[config.mk]
export PLATFORM = asap7
export DESIGN_NAME = mem_lsu
export DESIGN_NICKNAME = d
export VERILOG_FILES = /design/src/rtl/mem_lsu.sv
export SDC_FILE = /design/constraint.sdc
export NUM_CORES = 1
export LEC_CHECK = 0
export BUFFER_PORTS_ARGS = -buffer_cell BUFx2_ASAP7_75t_R
export CAP_MARGIN = 15
export CORE_ASPECT_RATIO = 1.1
export CORE_UTILIZATION = 40
export CORNER = TC
export DETAILED_ROUTE_END_ITERATION = 10
export GPL_TIMING_DRIVEN = 0
export PLACE_DENSITY_LB_ADDON = 0.2
export SYNTH_ARGS = -nofsm -noshare
export SYNTH_HDL_FRONTEND = slang
export SYNTH_SLANG_ARGS = --single-unit
[constraint.sdc]
# times in ps, capacitances in fF
create_clock -name CLK -period 350 [get_ports CLK]
set_input_delay 0 -clock CLK [delete_from_list [all_inputs] [get_ports CLK]]
set_output_delay 0 -clock CLK [all_outputs]
set_load 2 [all_outputs]
[src/rtl/mem_lsu.sv]
// Load/store unit between a requester and a single-cycle word RAM.
// Handles byte/half/word access, sign extension and read-modify-write for sub-word stores.
module mem_lsu #(
   parameter int ADDR_WIDTH = 32
) (
   input  logic                  CLK,
   input  logic                  RST,
   input  logic                  REQ,
   input  logic                  WR,
   input  logic [1:0]            SIZE,
   input  logic                  SIGNED,
   input  logic [ADDR_WIDTH-1:0] ADDR,
   input  logic [31:0]           WDATA,
   output logic                  BUSY,
   output logic                  DONE,
   output logic [31:0]           RDATA,
   output logic                  ERR,
   output logic [ADDR_WIDTH-1:0] MA,
   output logic [31:0]           MWD,
   output logic                  MWE,
   input  logic [31:0]           MRD
);

   // state | meaning
   // IDLE  | waiting for REQ
   // READ  | RAM word read (load result or RMW base)
   // WRITE | MWE asserted with the final word
   // FIN   | DONE pulse (ERR too if rejected)
   localparam logic [1:0] S_IDLE  = 2'd0;
   localparam logic [1:0] S_READ  = 2'd1;
   localparam logic [1:0] S_WRITE = 2'd2;
   localparam logic [1:0] S_FIN   = 2'd3;

   localparam logic [1:0] SZ_BYTE = 2'd0;
   localparam logic [1:0] SZ_HALF = 2'd1;
   localparam logic [1:0] SZ_WORD = 2'd2;

   logic [1:0]            state;
   logic                  wr_q;
   logic [1:0]            size_q;
   logic                  sgn_q;
   logic [ADDR_WIDTH-1:0] addr_q;
   logic [31:0]           wdata_q;
   logic                  err_q;
   logic [31:0]           old_q;
   logic [31:0]           rdata_q;

   logic                  reject;
   logic [4:0]            byte_sh;
   logic [4:0]            half_sh;
   logic [7:0]            lane_b;
   logic [15:0]           lane_h;
   logic [31:0]           load_val;
   logic [31:0]           merged;

   always_comb begin
      reject = 1'b0;
      case (SIZE)
         SZ_BYTE: reject = 1'b0;
         SZ_HALF: reject = ADDR[0];
         SZ_WORD: reject = (ADDR[1:0] != 2'b00);
         default: reject = 1'b1;
      endcase
   end

   assign byte_sh = {addr_q[1:0], 3'b000};
   assign half_sh = {addr_q[1], 4'b0000};
   assign lane_b  = MRD[byte_sh +: 8];
   assign lane_h  = MRD[half_sh +: 16];

   always_comb begin
      load_val = MRD;
      case (size_q)
         SZ_BYTE: load_val = {{24{sgn_q & lane_b[7]}}, lane_b};
         SZ_HALF: load_val = {{16{sgn_q & lane_h[15]}}, lane_h};
         default: load_val = MRD;
      endcase
   end

   // Word stores skip READ, so old_q is stale for them and must not be used.
   always_comb begin
      merged = old_q;
      case (size_q)
         SZ_BYTE: merged[byte_sh +: 8]  = wdata_q[7:0];
         SZ_HALF: merged[half_sh +: 16] = wdata_q[15:0];
         default: merged = wdata_q;
      endcase
   end

   always_ff @(posedge CLK or posedge RST) begin
      if (RST) begin
         state   <= S_IDLE;
         wr_q    <= 1'b0;
         size_q  <= 2'b00;
         sgn_q   <= 1'b0;
         addr_q  <= '0;
         wdata_q <= '0;
         err_q   <= 1'b0;
         old_q   <= '0;
         rdata_q <= '0;
      end else begin
         case (state)
            S_IDLE: begin
               if (REQ) begin
                  wr_q    <= WR;
                  size_q  <= SIZE;
                  sgn_q   <= SIGNED;
                  addr_q  <= ADDR;
                  wdata_q <= WDATA;
                  err_q   <= reject;
                  if (reject)
                     state <= S_FIN;
                  else if (WR && (SIZE == SZ_WORD))
                     state <= S_WRITE;
                  else
                     state <= S_READ;
               end
            end
            S_READ: begin
               if (wr_q) begin
                  old_q <= MRD;
                  state <= S_WRITE;
               end else begin
                  rdata_q <= load_val;
                  state   <= S_FIN;
               end
            end
            S_WRITE: state <= S_FIN;
            S_FIN:   state <= S_IDLE;
            default: state <= S_IDLE;
         endcase
      end
   end

   assign BUSY  = (state != S_IDLE);
   assign DONE  = (state == S_FIN);
   assign ERR   = (state == S_FIN) & err_q;
   assign MWE   = (state == S_WRITE);
   assign MWD   = (state == S_WRITE) ? merged : 32'h0;
   assign MA    = {2'b00, addr_q[ADDR_WIDTH-1:2]};
   assign RDATA = rdata_q;

endmodule
Word-level counts from Yosys, hierarchy flattened
Index checks and enable logic that the tools add are counted.
{"block": "totals", "regBits": 135, "inputBits": 103, "elab_cells": 48, "output_inout_bits": 100}
{"block": "classes", "n_bitwise": 4, "eq_ne": 7, "n_reduce_logical": 9, "mux": 11, "add_sub_neg": 2, "shift": 6}
{"op": "$pmux 32 s2", "n": 2}
{"op": "$bwmux 32", "n": 2}
{"op": "$mux 32", "n": 1}
{"op": "$shift 16x7->32 const A", "n": 1}
{"op": "$shift 8x7->32 const A", "n": 1}
{"op": "$shiftx 16x7->32", "n": 1}
{"op": "$shiftx 32x6->16", "n": 1}
{"op": "$shiftx 32x6->8", "n": 1}
{"op": "$shiftx 8x7->32", "n": 1}
{"op": "$neg 5->7", "n": 2}
{"op": "$pmux 2 s4", "n": 1}
{"op": "$eq 2x1->1 const B", "n": 3}
{"op": "$eq 2x2->1 const B", "n": 3}
{"op": "$logic_not 2->1", "n": 3}
{"op": "$mux 2", "n": 3}
{"op": "$reduce_and 2->1", "n": 3}
{"op": "$reduce_bool 2->1", "n": 2}
{"op": "$and 1x1->1", "n": 3}
{"op": "$pmux 1 s3", "n": 1}
{"op": "$ne 2x2->1 const B", "n": 1}
{"op": "$logic_and 1x1->1", "n": 1}
{"op": "$mux 1", "n": 1}
{"op": "$not 1->1", "n": 1}

Logic depth before layout (Yosys ltp)
{"block": "logic_depth", "word_depth": 6, "mapped_depth": 7, "depth_no_buf": 4}

Least setup slack after synthesis
OpenSTA, ideal clock, no wires.
{"block": "synth_timing", "kind": "register to register", "start": "register state[1]", "end": "register old_q[24]", "setup_slack_ps": 105.0, "stages_incl_launch_ff": 7, "n_path_buf": 2, "t_arrival_ps": 226.2, "cell_sequence": "DFFASRHQNx1 > INVx2 > OR3x1 > BUFx2 > BUFx3 > NAND2x1 > OA21x2"}
{"block": "synth_via", "elab_chain_len": 2}
{"item": "from (decl)", "line": "38", "text": "logic [1:0] state;"}
{"item": "from (signal assigned)", "line": "92", "text": "state <= S_IDLE;"}
{"item": "from (signal assigned)", "line": "112", "text": "state <= S_FIN;"}
{"item": "from (signal assigned)", "line": "114", "text": "state <= S_WRITE;"}
{"item": "$eq 2x1->1", "line": "102", "text": "case (state)"}
{"item": "$reduce_and 2->1 (no source line)"}
{"item": "to (signal assigned)", "line": "99", "text": "old_q <= '0;"}
{"item": "to (signal assigned)", "line": "121", "text": "old_q <= MRD;"}
{"item": "to (decl)", "line": "45", "text": "logic [31:0] old_q;"}
No other way between the ends.
A chain may end at the register's enable or synchronous reset.

Final worst setup path
{"block": "layout_timing", "start": "register state[0]", "end": "output port MWD[27]"}
{"block": "layout_via", "elab_chain_len": 2}
{"item": "$eq 2x2->1", "line": "139", "text": "assign MWD = (state == S_WRITE) ? merged : 32'h0;"}
{"item": "$mux 32", "line": "139"}
{"item": "to (decl)", "line": "19", "text": "output logic [31:0] MWD,"}
No other way between the ends.

==> results.toml <==
[status]
status = "finished, final reports clean"

[critical_path]
end_kind = "output port"
critPathMaxFanout = 10
cp.arrival_ps = 337
startpoint_type = "register"
r2r_slack_ps = 57
crit_required_ps = 350
rr_endpoint = "RDATA[9]$_DFFE_PP0P_"
rr_worst_depth = 8
worstReg2RegStart = "size_q[1]$_DFFE_PP0P_"
path_class = "register to output port"

[worst_hold_path]
hold_class = "primary input to register"
worstHoldStart = "ADDR[24]"
worstHoldPathCells = 6
holdPathEnd = "addr_q[24]$_DFFE_PP0P_"

[place]
post-place-ws_ps = 81.9
place_hpwl_mm = 2.19
gp_congestion = 0.564
post_dp_cell_area_sq_um = 133
portBuffers = 200
dp_cells = 1208

[floorplan]
start_util_pct = 40.7
rows = 63
die-area_sq_um = 340
die_x_microns = 17.7
die_y_microns = 19.2
core-area_sq_um = 265
ios = 203

[cells_and_area]
synthToLayoutAreaGrowth_pct = 56.3
multi_input_area_sq_um = 45.7
drive_gt1_share_pct = 61.6
n_fill_cell = 1348
instances_no_fill = 1665
final_area_sq_um = 169
layout.nets = 1629
final-seq-area_sq_um = 51.2
n_antenna_cell = 0

[synthesis]
synth_adder_area_share_pct = 0
syn_area_per_cell_sq_um = 0.145
synth_compound_area_share_pct = 27.5
yosysWarnings = 1
synth_common_cells = "DFFASRHQNx1 (135), NAND2x1 (123), OA21x2 (113)"
synth_top_area_cell = "DFFASRHQNx1"
synth_top_area_share_pct = 47.3
synth_cells = 745
netlist_top_cells_area = "DFFASRHQNx1 (47%), OA21x2 (11%), NAND2x1 (10%)"
synth_top_flop_cell = "DFFASRHQNx1"
async_flop_share_pct = 100
synth_comb_area_leader = "compound AO/OA/AOI/OAI gates"
syn_area_sq_um = 108
ys_seq_area_share_pct = 47.3
synth.distinct_cells = 34
synth-simple-area-share_pct = 14.8
synth-xor-area-share_pct = 0
synth.most_common_cell = "DFFASRHQNx1"
ys_ff_latch = 135

[clock_network]
clk_latency_ps = 85
clkSlewWorstSetupHoldPaths_ps = 17
cts_buffers = 17
clockBufferDepth = 2
cts_sinks = 135
htreeDepth = 4
cts_tree = "done"
cts_root_buf = "BUFx4"

[grt]
grt_pass1_wl_mm = 4.74
grtUsageTotal_pct = 11.0
gr-total-overflow = 0
grt_start_max_net_pins = 53
grt_pass1_vias = 9042

[sta]
relSlewSlack_pct = 29.1
setup_tns_ps = 0
finalHoldViolations = 0
finClkSkew_ps = 5.39
rsz0062_at_grt = "no"
max_freq_mhz = 2970
worstMarginPinSlew_ps = 227
setup_viol = 0
fin_ws_ps = 13.3
slew_viol_final = 0
fin_crit_ps = 337
fin_crit_sh_pct = 96.2

[drt]
num_vias = 10435
wire_per_inst_microns = 2.03
drcViolationCount = 0
drt-total-wl_mm = 3.37
firstDrtPassIters = 3
drt_iter0_drc = 184
ant_nets = 0
vias_per_cell = 6.27

[flow_run]
max-cap-violations = 0

[power]
power_frac_clock_pct = 13.1
p_leak_uw = 0.128
p_per_area_nw_per_um2 = 19600
p_int_uw = 2060
power.switching_uw = 1260
switching_share_pct = 37.8
p_seq_share_pct = 29.9
peakVddDrop_uv = 8270
power_frac_comb_pct = 57.0
==> stage by stage <==
stage,total power [uW],hold WS (ps),util [%]
after detailed placement,2580,27.4,50.1
after global routing,3430,-0.205,63.7
after CTS,3210,-59.8,58.9
final,3320,5.35,63.7
after floorplan,2200,7.50,-
after global placement,2570,27.3,49.8
==> worst max-delay path, stage by stage (launching register included) <==
cell         delay (ps)
DFFASRHQNx1          57
BUFx3                30
NAND2x2              29
INVx1                34
BUFx2                46
OA21x2               28
BUFx2                22
==> cell usage in the layout, fill, tap and decap left out, types with 9 or more instances in the layout <==
| master | netlist | layout |
|---|---|---|
| AND2x2 | 22 | 22 |
| AO21x1 | 29 | 29 |
| AOI22x1 | 18 | 18 |
| BUFx10 | 0 | 17 |
| BUFx2 | 57 | 679 |
| BUFx3 | 17 | 19 |
| BUFx6f | 9 | 9 |
| DFFASRHQNx1 | 135 | 135 |
| INVx1 | 88 | 87 |
| NAND2x1 | 123 | 122 |
| NOR2x1 | 9 | 9 |
| OA211x2 | 18 | 18 |
| OA21x2 | 113 | 113 |
| OA22x2 | 24 | 24 |
| OR3x1 | 13 | 13 |
| TIEHIx1 | 1 | 135 |
==> sequential cells by signal, indices dropped and copies added, names as in the netlist <==
register and count:
old_q 32, wdata_q 32, RDATA 32, size_q 2, addr_q 32, state 2
wr_q 1, err_q 1, sgn_q 1
==> cell families after synthesis <==
| logic type | Yosys count |
|---|---|
| simple gates | 180 |
| other cells | 2 |
| flops | 135 |
| buf+inv | 176 |
| compound gates | 252 |
==> worst max-delay path by stage <==
stage	start	endpoint	slack, ps	cells after the start
after floorplan	state[1]$_DFFE_PP0P_	old_q[24]$_DFFE_PP0P_	105	6
after global placement	state[1]$_DFFE_PP0P_	old_q[28]$_DFFE_PP0P_	80	6
after detailed placement	state[1]$_DFFE_PP0P_	old_q[27]$_DFFE_PP0P_	82	6
after CTS	addr_q[1]$_DFFE_PP0P_	MWD[7]	1	8
after global routing	size_q[1]$_DFFE_PP0P_	MWD[12]	0.1	6
final	state[0]$_DFFE_PP0P_	MWD[27]	13	6
==> area by class of cell <==
class	count	area share (%)
Inverter	92	2.46
Timing Repair Buffer	628	27.5
Clock buffer	18	2.11
Sequential cell	135	30.3
Multi-Input combinational cell	432	27.1
Tap cell	126	2.17
Clock inverter	14	0.725
Tie cell	137	3.55
Buffer	83	4.18
==> what timing repair did <==
action,CTS,global route
endpoints found under the hold margin,185,133
pin swaps,0,1
gates resized for setup,0,6
hold buffers,251,174
endpoints found under the setup margin,8,21
setup buffers,1,0
gates cloned,0,0
==> metal layers <==
layer / share of wire [%] / global-route usage, % / wire length [microns]
M2: 35 / 24.9 / 1200
M3: 50 / 22.3 / 1700
M4: 10 / 3.44 / 352
M5: 3.6 / 2.91 / 122
M6: 0 / 0 / 0
M7: 0 / 0 / 0
==> power by group through the flow <==
stage | Combinational, uW | Sequential, uW | Clock (uW)
2_1_floorplan | 1230 | 963 | 0
3_3_place_gp | 1570 | 1000 | 0
3_5_place_dp | 1580 | 997 | 0
4_1_cts | 1790 | 988 | 439
5_1_grt | 1970 | 1000 | 454
6_report | 1890 | 992 | 436
No activity file was read; power rests on OpenSTA's default activity.
